## config.mk

```make
export PLATFORM = ihp-sg13g2
export DESIGN_NAME = uart_rx_cfg_flat
export DESIGN_NICKNAME = d
export VERILOG_FILES = /design/src/rtl/uart_rx_cfg_if.sv /design/src/rtl/uart_rx_cfg.sv /design/src/flat_wrapper.sv
export SDC_FILE = /design/constraint.sdc
export NUM_CORES = 1
export LEC_CHECK = 0
export ABC_AREA = 1
export ABC_CLOCK_PERIOD_IN_PS = 2100
export BUFFER_PORTS_ARGS = -buffer_cell sg13g2_buf_2
export CORE_UTILIZATION = 45
export DETAILED_ROUTE_END_ITERATION = 8
export GPL_TIMING_DRIVEN = 0
export SKIP_LAST_GASP = 1
export SLEW_MARGIN = 0
export SYNTH_ARGS = -nofsm -noshare
export SYNTH_HDL_FRONTEND = slang
export SYNTH_SLANG_ARGS = --single-unit
```

## constraint.sdc

```tcl
create_clock -name clk -period 2.1 [get_ports clk]
set_clock_uncertainty 0.1 [all_clocks]
set_input_delay 0.105 -clock clk [delete_from_list [all_inputs] [get_ports clk]]
set_output_delay 0.105 -clock clk [all_outputs]
set_load 0.03 [all_outputs]
```

## src/rtl/uart_rx_cfg_if.sv

```systemverilog
// Receiver-to-consumer handshake bundle for uart_rx_cfg.
// master: driven by the receiver (word, valid, status flags, overrun pulse),
//         samples rx_ready.
// slave : consumer side, drives rx_ready and samples everything else.
interface uart_rx_cfg_if #(
  parameter int unsigned DATA_BITS = 8
);
  logic [DATA_BITS-1:0] rx_data;
  logic                 rx_valid;
  logic                 rx_ready;
  logic                 frame_err;
  logic                 parity_err;
  logic                 break_det;
  logic                 overrun;

  modport master (
    output rx_data, rx_valid, frame_err, parity_err, break_det, overrun,
    input  rx_ready
  );

  modport slave (
    input  rx_data, rx_valid, frame_err, parity_err, break_det, overrun,
    output rx_ready
  );
endinterface

```

## src/rtl/uart_rx_cfg.sv

```systemverilog
// Parametrised UART receiver with input synchroniser, 3-sample majority vote,
// false-start rejection, valid/ready holding register and line status.
// Ports:
//   clk        - single clock, all logic on posedge
//   rst_n      - synchronous active-low reset
//   rxd        - asynchronous serial input, idle high
//   rx_enabled - 0 holds the receiver flushed, same as reset
//   rx         - master side of uart_rx_cfg_if: rx_data/rx_valid/status out,
//                rx_ready in; overrun is a one-cycle pulse per dropped frame
module uart_rx_cfg #(
  parameter int unsigned CLK_FREQUENCY = 1000000,
  parameter int unsigned BAUD_RATE     = 19200,
  parameter int unsigned DATA_BITS     = 8,
  parameter int unsigned PARITY        = 0,
  parameter int unsigned STOP_BITS     = 1
) (
  input  logic          clk,
  input  logic          rst_n,
  input  logic          rxd,
  input  logic          rx_enabled,
  uart_rx_cfg_if.master rx
);

  localparam int unsigned BAUDDIV = CLK_FREQUENCY / BAUD_RATE;
  localparam int unsigned MID     = BAUDDIV / 2;
  localparam int unsigned CW      = $clog2(BAUDDIV);

  localparam logic [CW-1:0] CNT_LAST  = CW'(BAUDDIV - 1);
  localparam logic [CW-1:0] CNT_MID   = CW'(MID - 1);
  localparam logic [3:0]    DATA_LAST = 4'(DATA_BITS - 1);
  localparam logic [3:0]    STOP_LAST = 4'(STOP_BITS - 1);

  typedef enum logic [2:0] {IDLE, START, DATA, PAR, STOP, BRKWAIT} state_t;

  state_t               state, state_n;
  logic                 clr;
  logic                 sync1, rxs;
  logic [2:0]           hist;
  logic                 vote;
  logic [CW-1:0]        cnt;
  logic [3:0]           bitcnt;
  logic [DATA_BITS-1:0] shreg;
  logic                 par_err_r, ferr_r, zero_r;
  logic                 tick, done, stop_bad, frame_zero;

  assign clr  = !rst_n || !rx_enabled;
  assign vote = (hist[0] & hist[1]) | (hist[0] & hist[2]) | (hist[1] & hist[2]);

  always_comb begin
    state_n    = state;
    tick       = 1'b0;
    done       = 1'b0;
    // Running flags including the sample being taken this cycle.
    stop_bad   = ferr_r | ~vote;
    frame_zero = zero_r & ~vote;
    case (state)
      IDLE: if (!rxs) state_n = START;
      START: begin
        tick = (cnt == CNT_MID);
        if (tick) state_n = vote ? IDLE : DATA;
      end
      DATA: begin
        tick = (cnt == CNT_LAST);
        if (tick && bitcnt == DATA_LAST) state_n = (PARITY != 0) ? PAR : STOP;
      end
      PAR: begin
        tick = (cnt == CNT_LAST);
        if (tick) state_n = STOP;
      end
      STOP: begin
        tick = (cnt == CNT_LAST);
        // Leave at the last stop sample rather than the bit end so the next
        // start edge is never missed.
        if (tick && bitcnt == STOP_LAST) begin
          done    = 1'b1;
          state_n = frame_zero ? BRKWAIT : IDLE;
        end
      end
      BRKWAIT: if (rxs) state_n = IDLE;
      default: state_n = IDLE;
    endcase
  end

  always_ff @(posedge clk) begin
    if (clr) begin
      sync1         <= 1'b1;
      rxs           <= 1'b1;
      hist          <= '1;
      state         <= IDLE;
      cnt           <= '0;
      bitcnt        <= '0;
      shreg         <= '0;
      par_err_r     <= 1'b0;
      ferr_r        <= 1'b0;
      zero_r        <= 1'b0;
      rx.rx_data    <= '0;
      rx.rx_valid   <= 1'b0;
      rx.frame_err  <= 1'b0;
      rx.parity_err <= 1'b0;
      rx.break_det  <= 1'b0;
      rx.overrun    <= 1'b0;
    end else begin
      sync1 <= rxd;
      rxs   <= sync1;
      hist  <= {hist[1:0], rxs};
      state <= state_n;

      if (state == IDLE || state == BRKWAIT || tick) cnt <= '0;
      else                                           cnt <= cnt + 1'b1;

      if (tick) bitcnt <= (state_n != state) ? '0 : bitcnt + 4'd1;

      if (state == START && tick) begin
        par_err_r <= 1'b0;
        ferr_r    <= 1'b0;
        zero_r    <= 1'b1;
      end
      if ((state == DATA || state == PAR || state == STOP) && tick)
        zero_r <= frame_zero;
      if (state == DATA && tick) shreg <= {vote, shreg[DATA_BITS-1:1]};
      if (state == PAR && tick)
        par_err_r <= ((^shreg) ^ vote) != (PARITY == 1);
      if (state == STOP && tick) ferr_r <= stop_bad;

      rx.overrun <= 1'b0;
      if (done) begin
        if (!rx.rx_valid || rx.rx_ready) begin
          rx.rx_data    <= shreg;
          rx.rx_valid   <= 1'b1;
          rx.frame_err  <= stop_bad;
          rx.parity_err <= par_err_r;
          rx.break_det  <= frame_zero;
        end else begin
          rx.overrun <= 1'b1;
        end
      end else if (rx.rx_valid && rx.rx_ready) begin
        rx.rx_valid <= 1'b0;
      end
    end
  end

endmodule

```

## src/flat_wrapper.sv

```systemverilog
// flat-port wrapper written by rule: the top's interface ports become plain ports
module uart_rx_cfg_flat 
#(
  parameter int unsigned CLK_FREQUENCY = 1000000,
  parameter int unsigned BAUD_RATE     = 19200,
  parameter int unsigned DATA_BITS     = 8,
  parameter int unsigned PARITY        = 0,
  parameter int unsigned STOP_BITS     = 1
)
  (clk, rst_n, rxd, rx_enabled, rx_rx_data, rx_rx_valid, rx_frame_err, rx_parity_err, rx_break_det, rx_overrun, rx_rx_ready);
  uart_rx_cfg_if #(.DATA_BITS(DATA_BITS)) rx_i ();
  input  logic clk;
  input  logic rst_n;
  input  logic rxd;
  input  logic rx_enabled;
  output wire logic [$bits(rx_i.rx_data)-1:0] rx_rx_data;
  output wire logic [$bits(rx_i.rx_valid)-1:0] rx_rx_valid;
  output wire logic [$bits(rx_i.frame_err)-1:0] rx_frame_err;
  output wire logic [$bits(rx_i.parity_err)-1:0] rx_parity_err;
  output wire logic [$bits(rx_i.break_det)-1:0] rx_break_det;
  output wire logic [$bits(rx_i.overrun)-1:0] rx_overrun;
  input wire logic [$bits(rx_i.rx_ready)-1:0] rx_rx_ready;
  assign rx_rx_data = rx_i.rx_data;
  assign rx_rx_valid = rx_i.rx_valid;
  assign rx_frame_err = rx_i.frame_err;
  assign rx_parity_err = rx_i.parity_err;
  assign rx_break_det = rx_i.break_det;
  assign rx_overrun = rx_i.overrun;
  assign rx_i.rx_ready = rx_rx_ready;
  uart_rx_cfg #(.CLK_FREQUENCY(CLK_FREQUENCY), .BAUD_RATE(BAUD_RATE), .DATA_BITS(DATA_BITS), .PARITY(PARITY), .STOP_BITS(STOP_BITS)) u_core (.clk(clk), .rst_n(rst_n), .rxd(rxd), .rx_enabled(rx_enabled), .rx(rx_i));
endmodule
```

# == Yosys cells after proc, flatten, opt, wreduce, memory -nomap -nowiden ==
# Index checks and enable logic that the tools add are counted.
# totals
memories,0
latchBits,0
ramBits,0
in_bits,5
mem_bits_ro,0
reg_bits,42
wordCells,89
# classes
n_eq_ne,10
reduce_logical,29
n_div,0
n_lt_le_gt_ge,0
add_sub_neg,2
bitwise,10
n_shift,0
mul,0
n_mux,22
# ops
op,n
two-way mux 3 bit,7
one-hot mux 3 bit (6 select lines),1
two-way mux 1 bit,11
logical AND 1 bit,8
nonzero test 2 bit,4
XOR reduction 8 bit,1
adder 6 x 1 -> 6 bit (second input constant),1
equality test 3 x 2 -> 1 bit (second input constant),2
equality test 3 bit (second input constant),2
equality test 6 x 5 -> 1 bit (second input constant),1
equality test 6 bit (second input constant),1
logical OR 1 bit,6
adder 4 x 1 -> 4 bit (second input constant),1
bitwise AND 1 bit,4
equality test 4 x 3 -> 1 bit (second input constant),1
logical NOT 4 bit,1
two-way mux 4 bit,1
AND reduction 2 bit,2
OR reduction 2 bit,2
equality test 3 x 1 -> 1 bit (second input constant),1
logical NOT 1 bit,3
logical NOT 3 bit,1
inequality test 3 bit,1
bitwise OR 1 bit,3
6 further kinds,7

# == Depth between registers and ports, before layout ==
# Gate-level depths: netlist of the first run.
# logic_depth
ltp_word,10
ltp_mapped,11
mapped_depth_nobuf,11

# == Worst setup path after synthesis of the first run ==
# No wires, ideal clock.
# synth_timing
path_type,register -> register
from,reg u_core.state[2]
to,reg u_core.shreg[7]
slack_ps,861
arrival_ps,1017
setup_ps,122
n_path_buf,1
path_stages_with_launch,10
path_cell_list,dfrbpq_1 > inv_1 > nor3_2 > o21ai_1 > nand2_2 > inv_4 > nor2_2 > buf_8 > o21ai_1 > a21oi_2
# synth_via
elab_chain_cells,4
# synth_lines
element,line_no,source
start: declaration,uart_rx_cfg.sv:35,"state_t state, state_n;"
start signal: assignment,uart_rx_cfg.sv:106,state <= state_n;
equality test 3 bit (tied with other cells),uart_rx_cfg.sv:56,case (state)
OR reduction 3 bit (no source line),n/a,
one-hot mux 1 bit (2 select lines),uart_rx_cfg.sv:56,
logical AND 1 bit *,uart_rx_cfg.sv:120,"if (state == DATA && tick) shreg <= {vote, shreg[DATA_BITS-1:1]};"
end signal: assignment,uart_rx_cfg.sv:120,
end: declaration,uart_rx_cfg.sv:42,logic [DATA_BITS-1:0] shreg;
# Mark *: on every way between the ends. The rest lies on a longest branch, timed or not.
# A chain may end at the register's enable or synchronous reset.

# == Worst setup path after layout of the first run ==
# layout_timing
from,reg u_core.cnt[0]
to,reg u_core.rx.break_det (netlist name)
# layout_via
elab_chain_cells,5
# layout_lines
element,line_no,source
start: declaration,uart_rx_cfg.sv:40,logic [CW-1:0] cnt;
start signal: assignment,uart_rx_cfg.sv:109,else cnt <= cnt + 1'b1;
equality test 6 bit,uart_rx_cfg.sv:71,tick = (cnt == CNT_LAST);
logical AND 1 bit,uart_rx_cfg.sv:74,if (tick && bitcnt == STOP_LAST) begin
two-way mux 1 bit,uart_rx_cfg.sv:74,
two-way mux 1 bit,uart_rx_cfg.sv:56,
AND reduction 2 bit (no source line),n/a,
# No other way between the ends.

==> results.rst, run 1 <==
.. list-table::
   :header-rows: 1

   * - Metric
     - Value
   * - Worst r2r path cells
     - 12
   * - Postcts setup bufs
     - 0
   * - Fillers
     - 437
   * - Number of design-rule violations left by the first detailed-router iteration
     - 46
   * - Switch Pwr
     - 0.202 mW
   * - Routed len/inst
     - 18.1 microns
   * - CTS tree
     - done
   * - Clock transition at the registers of the reported paths
     - 0.04 ns
   * - Master cell of the clock root buffer
     - buf_4
   * - Final slew viol count
     - 0
   * - Maximum vdd ir drop
     - 0.00195 V
   * - Maximum number of pins on one net before global-route repair
     - 9
   * - Total power draw
     - 1.44 mW
   * - Floorplan core area
     - 0.00793 sq mm
   * - Maximum capacitance violations
     - 0
   * - Critical-path cell list
     - nand2_2 > nor2_1 > nand2_1 > nor2_1 > nand2_1 > inv_1 > nand2_2 > inv_4 > buf_8 > buf_1 > o21ai_1 > a21oi_1
   * - Cell area power density
     - 323 mW/mm^2
   * - Number of global-route vias before repair
     - 1730
   * - Residual DRC count
     - 0
   * - Top FF cell, synth
     - dfrbpq_1
   * - Critical Path Sink Type
     - flip-flop
   * - CTS buffer count
     - 9
   * - Clock Power Share
     - 24.1%
   * - Final ANT Viol Nets
     - 0
   * - Worst hold path depth
     - 3
   * - Outcome
     - finished clean
   * - PostCTS Resize Cnt
     - 0
   * - Relative slew margins
     - 85.9%
   * - Antenna violations before repair
     - 0
   * - Number of hold violations in the final report
     - 0
   * - Portion of the clock cycle consumed by the worst path in the final layout
     - 79.2%
   * - Logic gate share of total power
     - 1.9%
   * - Maximum fanout along the worst path
     - 8
   * - Tapcells
     - 0
   * - Mapped cell area
     - 0.00378 sq mm
   * - Worst-skew pair later-pin latency
     - 0.23 ns
   * - Cell type with the largest total area after synthesis
     - dfrbpq_1
   * - Detailed Route WL
     - 5.77 mm
   * - Overall Global Routing Usage
     - 5.55%
   * - Number of standard cells after synthesis
     - 238
   * - Mean instance size in the synthesized netlist
     - 15.9 sq um
   * - Vertical die dimension
     - 127 microns
   * - Arr. time, crit path
     - 1.66 ns
   * - Die ar.
     - 0.0161 sq mm
   * - Endpoint required time on the critical path
     - 2.10 ns
   * - Average vias per placed instance
     - 5.08
   * - H-tree levels
     - 3
   * - Kind of critical path
     - reg -> reg
   * - Top area cells in the synthesized netlist
     - dfrbpq_1, a21oi_1, nand2_1
   * - Setup repair after global routing missed its margin
     - false
   * - Cell with the most instances after synthesis
     - dfrbpq_1
   * - Share of total power in sequential cells
     - 74.0%
   * - Area growth, synth to finish
     - 18.3%
   * - Total Negative Setup Slacks
     - 0 ns
   * - Switching Share
     - 14.0%
   * - Slew of the pin with the lowest slew margin
     - 0.353 ns
   * - Area fraction of the dominant cell type after synthesis
     - 54.4%
   * - Layout cell share with drive strength beyond 1
     - 13.8%
   * - Placed wire-length estimate
     - 4.42 mm
   * - Die width
     - 127 microns
   * - Total setup violations reported at the end of the flow
     - 0
   * - Initial Utilization
     - 47.7%
   * - First drt pass iteration count
     - 4
   * - Delay contributed by the slowest stage of the critical path
     - 0.24 ns
   * - CP Launch Type
     - flip-flop
   * - Proportion of synthesized chip area in sequential cells
     - 54.4%
   * - Synthesis-stage register bit count
     - 42
   * - Global placer's final weighted congestion
     - 0.449
   * - Shortest clock period the worst path allows after layout
     - 1.66 ns
   * - Register area
     - 0.00206 sq mm
   * - Slowest cell on the critical path
     - dfrbpq_1
   * - Number of buffers inserted for hold repair after clock tree synthesis
     - 2
   * - Sink Count
     - 42
   * - Count of port buffers added during placement
     - 17
   * - Worst min path class
     - in -> reg
   * - Cell internal power dissipation
     - 1.24 mW
   * - Leak pwr
     - 235 nW
   * - # IOs
     - 18
   * - Commonest cells post-synth
     - dfrbpq_1, nand2_1, a21oi_1, inv_1, o21ai_1
   * - Footprint of the multi-input gates
     - 0.00147 sq mm
   * - Number of antenna repair diodes
     - 0
   * - Synth warn
     - 1
   * - Pins over their fanout limit
     - 0
   * - Final Net Count
     - 320
   * - Global-route wire length before repair
     - 9.66 mm
   * - Sum of overflow across all layers after global routing
     - 0
   * - Maximum count of clock buffers along a single path
     - 2
   * - Achievable frequency
     - 601 MHz
   * - Count of vias placed by the detailed router
     - 1621
   * - Cell variety after synth
     - 24
   * - Rows
     - 23
## logic make-up (layout without fill, tap and decap cells)
kind of cell    count (synthesis)  after routing  synth area share [%]
simple gates                   97             97                  21.8
compound gates                 55             55                  13.6
flops                          42             42                  54.4
buf+inv                        34             74                  6.62
xor+xnor                        9              9                  3.45
other cells                     1             42                 0.192
## critical path: cells and delay by family (launching register included)
kind / cells / cell delay, ns
AND/OR/NAND/NOR: 6 / 0.63
flip-flops: 1 / 0.24
buffers and inverters: 4 / 0.40
AO/OA/AOI/OAI: 2 / 0.17
## routing by layer
layer | global-route usage (%) | vias up | wire length, microns
Metal3 | 8.82 | 18 | 2570
Metal4 | 0 | 0 | 45
Metal1 | - | 928 | -
Metal5 | 0 | - | 0
Metal2 | 14.0 | 675 | 3150
## cell type report
type,instances,area share [%]
buffer,5,1.70
clock buffer,9,2.92
clock inverter,6,0.730
inverter,29,3.89
multi-input combinational,161,32.8
sequential,42,46.0
tie,42,6.81
timing repair buffer,25,5.15
## flip-flops by register name, indices dropped and copies added (netlist names)
register / count
u_core.rx.parity_err: 1
u_core.shreg: 8
u_core.sync1: 1
u_core.zero_r: 1
u_core.cnt: 6
u_core.state: 3
u_core.bitcnt: 4
u_core.par_err_r: 1
u_core.rxs: 1
u_core.hist: 3
u_core.rx.frame_err: 1
u_core.rx.break_det: 1
u_core.rx.rx_data: 8
u_core.ferr_r: 1
u_core.rx.rx_valid: 1
u_core.rx.overrun: 1
## final timing paths
check                                 from                               end  slack [ns]
hold / removal                       rst_n        u_core.state[0]$_SDFF_PP0_        0.06
setup reg to reg  u_core.cnt[0]$_SDFF_PP0_  u_core.rx.break_det$_SDFFE_PP0P_        0.44
hold reg to reg    u_core.sync1$_SDFF_PP1_             u_core.rxs$_SDFF_PP1_        0.17
setup / recovery  u_core.cnt[0]$_SDFF_PP0_  u_core.rx.break_det$_SDFFE_PP0P_        0.44
## per-stage QoR
stage	instances	hold slack, ns	util (%)	setup WS (ns)	instance area (sq um)
6_report	319	0.0621	56.4	0.437	4470
5_1_grt	319	0.0517	56.4	0.254	4470
4_1_cts	319	0.0569	56.4	0.427	4470
3_5_place_dp	302	0.157	54.0	0.454	4280
3_3_place_gp	296	0.156	53.4	0.640	4230
2_1_floorplan	279	0.102	-	0.861	4080
## layout by cell type, fill, tap and decap left out
cell type      netlist  layout
buf_1                2       8
nor2_1              15      15
nor3_1               8       8
buf_2                0      17
xor2_1               2       2
dfrbpq_1            42      42
nand3_1             13      13
a21oi_1             30      30
a21oi_2              2       2
o21ai_1             21      21
buf_4                1      10
and2_1               2       2
buf_8                2       2
xnor2_1              7       7
inv_4                3       3
dlygate4sd3_1        0       2
nand4_1              2       2
a22oi_1              2       2
tiehi                1      42
nand2b_1            10      10
nand2_1             34      34
nand2_2              5       5
nor2b_1              3       3
nor2_2               3       3
nor3_2               2       2
inv_1               26      32
## power by group through the flow
| stage | Sequential [mW] | Clock (mW) | Combinational [mW] |
|---|---|---|---|
| finish | 1.07 | 0.348 | 0.0275 |
| global route | 1.07 | 0.394 | 0.0318 |
| CTS | 1.07 | 0.362 | 0.0266 |
| detailed placement | 1.08 | 0 | 0.0243 |
| global placement | 1.08 | 0 | 0.0226 |
| floorplan | 1.08 | 0 | 0.0167 |
No activity file was read; power rests on OpenSTA's default activity.
==> inputs of run 2 (changes only) <==
ABC_AREA = 0   (was 1)
ABC_CLOCK_PERIOD_IN_PS = 1400   (was 2100)
PLACE_DENSITY = 0.66   (was default)
clock period = 1.4 ns   (was 2.1 ns; I/O delays follow)
==> run 2 against run 1 <==
Utilization rose by 2.1 points. Critical endpoint is now u_core.par_err_r$_SDFFE_PP0P_. Critical path depth fell by 3. Wire length rose by 33%. Setup slack got worse by 0.38 ns. Clock power rose by 53%. Largest power group unchanged. Largest cell class is now multi-input gates. Fmax rose by 23%.
==> results.rst, run 2 <==
.. list-table::
   :header-rows: 1

   * - Metric
     - Value
   * - Area growth, synth to finish
     - 25.6%
   * - Synthesis-stage register bit count
     - 42
   * - Delay contributed by the slowest stage of the critical path
     - 0.21 ns
   * - Number of standard cells after synthesis
     - 261
   * - Worst path most repeated cell
     - buf_4
   * - Outcome
     - finished clean
   * - Cell area power density
     - 407 mW/mm^2
   * - Metal4 wirelength from detailed routing
     - 298 microns
   * - Final Net Count
     - 375
   * - Tapcells
     - 0
   * - CTS tree
     - done
   * - Mapped cell area
     - 0.00427 sq mm
   * - Arr. time, crit path
     - 1.36 ns
   * - Pins over their fanout limit
     - 0
   * - Routed len/inst
     - 20.6 microns
   * - Maximum vdd ir drop
     - 0.00524 V
   * - Critical Path Sink Type
     - flip-flop
   * - Master cell of the clock root buffer
     - buf_4
   * - Relative slew margins
     - 90.4%
   * - Critical-path cell list
     - nand3b_1 > buf_4 > buf_4 > nor3_2 > buf_2 > buf_4 > nand4_1 > mux2_1 > nand2_1
   * - Final cell utilization of the core
     - 58.5%
   * - Number of hold violations in the final report
     - 0
   * - Die width
     - 132 microns
   * - Die ar.
     - 0.0175 sq mm
   * - Sink Count
     - 42
   * - # IOs
     - 18
   * - Antenna violations before repair
     - 0
   * - Average vias per placed instance
     - 5.59
   * - Area fraction of the dominant cell type after synthesis
     - 48.2%
   * - Proportion of synthesized chip area in sequential cells
     - 48.2%
   * - Worst min-delay path endpoint
     - u_core.shreg[2]$_SDFFE_PP0P_
   * - Maximum fanout along the worst path
     - 8
   * - Maximum capacitance violations
     - 0
   * - Vertical die dimension
     - 132 microns
   * - Reg-to-Reg End
     - u_core.par_err_r$_SDFFE_PP0P_
   * - H-tree levels
     - 3
   * - Slowest cell on the critical path
     - dfrbpq_2
   * - Worst-skew pair later-pin latency
     - 0.23 ns
   * - Routed wire length on Metal3
     - 3.21 mm
   * - Top FF cell, synth
     - dfrbpq_1
   * - Largest regs
     - u_core.rx.rx_data (8), u_core.shreg (8), u_core.cnt (6)
   * - Mean instance size in the synthesized netlist
     - 16.3 sq um
   * - Worst r2r path cells
     - 9
   * - Hold wc startpoint
     - rst_n
   * - Layout cell share with drive strength beyond 1
     - 16.8%
   * - Leak pwr
     - 258 nW
   * - Achievable frequency
     - 742 MHz
   * - Count of port buffers added during placement
     - 17
   * - Startpoint of the lowest-slack register-to-register path
     - u_core.cnt[2]$_SDFF_PP0_
   * - Detailed Route WL
     - 7.70 mm
   * - Maximum number of pins on one net before global-route repair
     - 9
   * - Cell type with the largest total area after synthesis
     - dfrbpq_1
   * - Number of antenna repair diodes
     - 0
   * - Maximum count of clock buffers along a single path
     - 2
   * - CP Launch Type
     - flip-flop
   * - Final slew viol count
     - 0
   * - Sum of overflow across all layers after global routing
     - 0
   * - Count of vias placed by the detailed router
     - 2089
   * - Metal2 WL
     - 4.15 mm
   * - Total setup violations reported at the end of the flow
     - 0
   * - Floorplan core area
     - 0.00916 sq mm
   * - Total power draw
     - 2.18 mW
   * - Worst reg2reg setup slack
     - 0.05 ns
   * - Global placer's final weighted congestion
     - 0.466
   * - Synth warn
     - 1
   * - Endpoint required time on the critical path
     - 1.41 ns
   * - Initial Utilization
     - 46.6%
   * - Number of design-rule violations left by the first detailed-router iteration
     - 176
   * - Most common library cell in the layout ignoring fill and taps
     - tiehi
   * - Global-route wire length before repair
     - 12.3 mm
   * - Portion of the clock cycle consumed by the worst path in the final layout
     - 96.2%
   * - Kind of critical path
     - reg -> reg
   * - Commonest non-fill, non-tap cells in the layout
     - tiehi, dfrbpq_1, nand2_1, buf_1, buf_2
   * - Placed wire-length estimate
     - 5.50 mm
   * - Worst hold path depth
     - 4
   * - Final ANT Viol Nets
     - 0
   * - Shortest clock period the worst path allows after layout
     - 1.35 ns
   * - Cell with the most instances after synthesis
     - dfrbpq_1
   * - CTS buffer count
     - 9
   * - Number of global-route vias before repair
     - 2134
   * - Top area cells in the synthesized netlist
     - dfrbpq_1, nand2_1, a21oi_1
   * - Setup repair after global routing missed its margin
     - true
   * - Final-layout worst hold slack
     - 0.0928 ns
   * - Residual DRC count
     - 0
   * - Rows
     - 25
   * - Slew of the pin with the lowest slew margin
     - 0.240 ns
   * - Clock transition at the registers of the reported paths
     - 0.05 ns
   * - Commonest cells post-synth
     - dfrbpq_1, nand2_1, a21oi_1, nor2_1, and2_1
   * - Worst min path class
     - in -> reg
   * - Overall Global Routing Usage
     - 6.27%
   * - First drt pass iteration count
     - 4
   * - Cell variety after synth
     - 32
run 2: per-stage QoR:
stage          instance area (sq um)  cells  TNS (ns)  setup slack (ns)
6_report                        5360    374         0            0.0526
5_1_grt                         5360    374    -0.373           -0.0483
4_1_cts                         5100    355  -0.00366          -0.00366
3_5_place_dp                    4780    328     -2.13            -0.236
3_3_place_gp                    4720    319         0           0.00140
2_1_floorplan                   4560    302         0             0.141
run 2: worst max-delay path by stage:
stage                                             start                                end
final                          u_core.cnt[2]$_SDFF_PP0_      u_core.par_err_r$_SDFFE_PP0P_
after global placement         u_core.cnt[3]$_SDFF_PP0_  u_core.rx.rx_data[7]$_SDFFE_PP0P_
after CTS                 u_core.bitcnt[0]$_SDFFE_PP0P_  u_core.rx.rx_data[6]$_SDFFE_PP0P_
after global routing           u_core.cnt[3]$_SDFF_PP0_  u_core.rx.rx_data[6]$_SDFFE_PP0P_
after detailed placement       u_core.cnt[3]$_SDFF_PP0_  u_core.rx.rx_data[6]$_SDFFE_PP0P_
after floorplan                u_core.cnt[2]$_SDFF_PP0_  u_core.rx.parity_err$_SDFFE_PP0P_
run 2: cell type report:
cell class,instances,area (sq um)
repair buffers,57,570
multi-input cells,199,2070
tie cells,42,305
clock inverters,6,32.7
flip-flops and latches,42,2070
fillers,525,3800
plain buffers,12,145
inverters,7,38.1
clock buffers,9,131
run 2: report_power, final:
| group | switching (mW) | internal (mW) |
|---|---|---|
| Sequential | 0.000863 | 1.60 |
| Combinational | 0.0326 | 0.0145 |
| Clock | 0.283 | 0.249 |
run 2: logic make-up (layout without fill, tap and decap cells):
group                  count (synthesis)  count (layout)  synth area share (%)
flip-flops                            42              42                  48.2
buffers and inverters                 19              91                  4.30
XOR/XNOR                              12              12                  4.08
multiplexers                          11              11                  4.68
AND/OR/NAND/NOR                      123             123                  25.4
other                                  1              42                 0.170
AO/OA/AOI/OAI                         53              53                  13.2
run 2: worst max-delay path: cells and delay by family (launching register included):
family,cells,cell delay (ns)
muxes,1,0.14
DFF,1,0.21
buffers and inverters,4,0.42
and+or+nand+nor,4,0.37
run 2: timing repair:
action,in CTS,in global routing
setup endpoints to repair,20,27
setup buffers,10,20
pin swaps,3,13
gates cloned,0,0
hold buffers,2,0
hold endpoints to repair,3,0
gates resized for setup,12,17
run 2: metal layers:
metal	vias to the layer above	share of wire, %	track usage [%]
Metal5	-	0.52	0
Metal2	916	54	16.0
Metal3	52	42	9.62
Metal4	3	3.9	0.296
Metal1	1118	-	-
==> inputs of run 3 (changes only) <==
==> constraint.sdc (replaced) <==
create_clock -name clk -period 1.4 [get_ports clk]
set_clock_uncertainty 0.1 [all_clocks]
set_input_delay 0.14 -clock clk [delete_from_list [all_inputs] [get_ports clk]]
set_output_delay 0.14 -clock clk [all_outputs]
set_load 0.03 [all_outputs]
==> run 3 against run 2 <==
Final area is 0.30% lower. Utilization is 0.18 points lower. Register-to-register slack hardly changed. Sequential share of layout area is 0.12 points higher. Count of clock-buffer cells in the layout stayed put. Largest cell class unchanged. Highest routed layer is now Metal4. Critical path depth stayed put. Fmax is 0.12% lower. Global-route usage hardly changed. Wire length hardly changed. Die area stayed put. First-iteration DRC count is 19% lower.
==> results.rst, run 3 (synthesized netlist as in run 2, its figures left out) <==
.. list-table::
   :header-rows: 1

   * - Metric
     - Value
   * - Outcome
     - finished clean
   * - Maximum number of pins on one net before global-route repair
     - 9
   * - Number of global-route vias before repair
     - 2131
   * - Total setup violations reported at the end of the flow
     - 0
   * - Worst r2r path cells
     - 9
   * - Setup repair after global routing missed its margin
     - true
   * - Commonest non-fill, non-tap cells in the layout
     - tiehi, dfrbpq_1, nand2_1, buf_1, buf_2
   * - Final cell utilization of the core
     - 58.3%
   * - Worst hold path depth
     - 3
   * - CTS buffer count
     - 9
   * - Layout cell share with drive strength beyond 1
     - 16.9%
   * - Final slew viol count
     - 0
   * - First drt pass iteration count
     - 4
   * - Antenna violations before repair
     - 0
   * - Maximum fanout along the worst path
     - 8
   * - Clock Power Share
     - 24.5%
   * - Arr. time, crit path
     - 1.36 ns
   * - Delay contributed by the slowest stage of the critical path
     - 0.21 ns
   * - Maximum vdd ir drop
     - 0.00525 V
   * - Final WS setup
     - 0.0510 ns
   * - Pins over their fanout limit
     - 0
   * - Leak pwr
     - 259 nW
   * - Reg-to-Reg End
     - u_core.par_err_r$_SDFFE_PP0P_
   * - Maximum capacitance violations
     - 0
   * - Switching Share
     - 14.6%
   * - Tapcells
     - 0
   * - Worst reg2reg setup slack
     - 0.05 ns
   * - Detailed Route WL
     - 7.70 mm
   * - CP Launch Type
     - flip-flop
   * - Vertical die dimension
     - 132 microns
   * - Routed len/inst
     - 20.6 microns
   * - Cell area power density
     - 408 mW/mm^2
   * - Count of vias placed by the detailed router
     - 2075
   * - Number of buffers and inverters on the critical path
     - 4
   * - H-tree levels
     - 3
   * - Final non-filler cell total
     - 373
   * - Share of total power in sequential cells
     - 73.5%
   * - Slowest cell on the critical path
     - dfrbpq_2
   * - CP delay by family, top
     - buffers and inverters
   * - Relative slew margins
     - 90.4%
   * - Worst min path class
     - in -> reg
   * - Startpoint of the lowest-slack register-to-register path
     - u_core.cnt[2]$_SDFF_PP0_
   * - Die width
     - 132 microns
   * - Portion of the clock cycle consumed by the worst path in the final layout
     - 96.4%
   * - Number of antenna repair diodes
     - 0
   * - Maximum count of clock buffers along a single path
     - 2
   * - Final ANT Viol Nets
     - 0
   * - Slew of the pin with the lowest slew margin
     - 0.240 ns
   * - Rows
     - 25
   * - Worst min-delay path endpoint
     - u_core.rx.overrun$_SDFF_PP0_
   * - Floorplan core area
     - 0.00916 sq mm
   * - Shortest clock period the worst path allows after layout
     - 1.35 ns
   * - Critical Path Sink Type
     - flip-flop
   * - Area growth, synth to finish
     - 25.3%
   * - Residual DRC count
     - 0
   * - Cell internal power dissipation
     - 1.86 mW
   * - Endpoint required time on the critical path
     - 1.41 ns
   * - Worst path most repeated cell
     - buf_4
   * - Sum of overflow across all layers after global routing
     - 0
   * - Final-layout worst hold slack
     - 0.0186 ns
   * - Number of design-rule violations left by the first detailed-router iteration
     - 143
   * - Switch Pwr
     - 0.317 mW
   * - Global-route wire length before repair
     - 12.3 mm
   * - Placed wire-length estimate
     - 5.50 mm
   * - Count of port buffers added during placement
     - 17
   * - Most common library cell in the layout ignoring fill and taps
     - tiehi
   * - Master cell of the clock root buffer
     - buf_4
   * - Logic gate share of total power
     - 2.1%
   * - Achievable frequency
     - 741 MHz
   * - Post-Place Setup Slack
     - -0.236 ns
   * - Hold wc startpoint
     - rx_rx_ready
   * - Number of hold violations in the final report
     - 0
   * - Final Net Count
     - 374
   * - Total power draw
     - 2.18 mW
   * - Sink Count
     - 42
   * - # IOs
     - 18
   * - Average vias per placed instance
     - 5.56
   * - Die ar.
     - 0.0175 sq mm
   * - Kind of critical path
     - reg -> reg
   * - Overall Global Routing Usage
     - 6.26%
   * - DP Cell Count
     - 328
   * - Critical-path cell list
     - nand3b_1 > buf_4 > buf_4 > nor3_2 > buf_2 > buf_4 > nand4_1 > mux2_1 > nand2_1
   * - Worst-skew pair later-pin latency
     - 0.23 ns
   * - Initial Utilization
     - 46.6%
   * - Global placer's final weighted congestion
     - 0.466
   * - Clock transition at the registers of the reported paths
     - 0.05 ns
   * - Largest regs
     - u_core.rx.rx_data (8), u_core.shreg (8), u_core.cnt (6)
   * - CTS tree
     - done
-- run 3: cell count changes in the layout (fill, tap and decap cells not counted), sizes merged --
| cell | change |
|---|---|
| dlygate4sd3 | -1 |
-- run 3: cell type report --
| type | count | area, sq um |
|---|---|---|
| fill | 526 | 3820 |
| multi-input combinational | 199 | 2070 |
| sequential | 42 | 2070 |
| timing repair buffer | 56 | 553 |
| tie | 42 | 305 |
| buffer | 12 | 145 |
| clock buffer | 9 | 131 |
| inverter | 7 | 38.1 |
| clock inverter | 6 | 32.7 |
-- run 3: worst max-delay path by stage --
| stage | cells after the start | start | endpoint |
|---|---|---|---|
| CTS | 8 | u_core.bitcnt[0]$_SDFFE_PP0P_ | u_core.rx.rx_data[6]$_SDFFE_PP0P_ |
| global route | 9 | u_core.cnt[3]$_SDFF_PP0_ | u_core.rx.rx_data[6]$_SDFFE_PP0P_ |
| finish | 9 | u_core.cnt[2]$_SDFF_PP0_ | u_core.par_err_r$_SDFFE_PP0P_ |
| detailed placement | 9 | u_core.cnt[3]$_SDFF_PP0_ | u_core.rx.rx_data[6]$_SDFFE_PP0P_ |
| floorplan | 8 | u_core.cnt[2]$_SDFF_PP0_ | u_core.rx.parity_err$_SDFFE_PP0P_ |
| global placement | 8 | u_core.cnt[3]$_SDFF_PP0_ | u_core.rx.rx_data[7]$_SDFFE_PP0P_ |
-- run 3: timing repair --
action	4_1_cts	5_1_grt
endpoints found under the setup margin	20	27
setup buffers	10	20
hold buffers	1	0
endpoints found under the hold margin	1	0
pin swaps	3	13
resized for setup	12	17
-- run 3: power by group through the flow --
stage | Clock [mW] | Sequential, mW | Combinational, mW
floorplan | 0 | 1.62 | 0.0281
global placement | 0 | 1.62 | 0.0389
detailed placement | 0 | 1.62 | 0.0409
CTS | 0.557 | 1.60 | 0.0428
global route | 0.607 | 1.60 | 0.0520
finish | 0.533 | 1.60 | 0.0457
-- run 3: routing by layer --
layer / GRT usage [%] / wire length (microns) / vias up
Metal1: - / - / 1116
Metal2: 16.0 / 4170 / 915
Metal3: 9.62 / 3250 / 44
Metal4: 0.296 / 276 / 0
Metal5: 0 / 0 / -
-- run 3: worst min-delay path: stages --
cell	delay (ns)
buf_2	0.05
nand2b_1	0.09
nor3_1	0.04
-- run 3: through the flow --
stage / TNS [ns] / area (sq um)
6_report: 0 / 5340
5_1_grt: -0.373 / 5340
4_1_cts: -0.00366 / 5080
3_5_place_dp: -2.13 / 4780
3_3_place_gp: 0 / 4720
2_1_floorplan: 0 / 4560
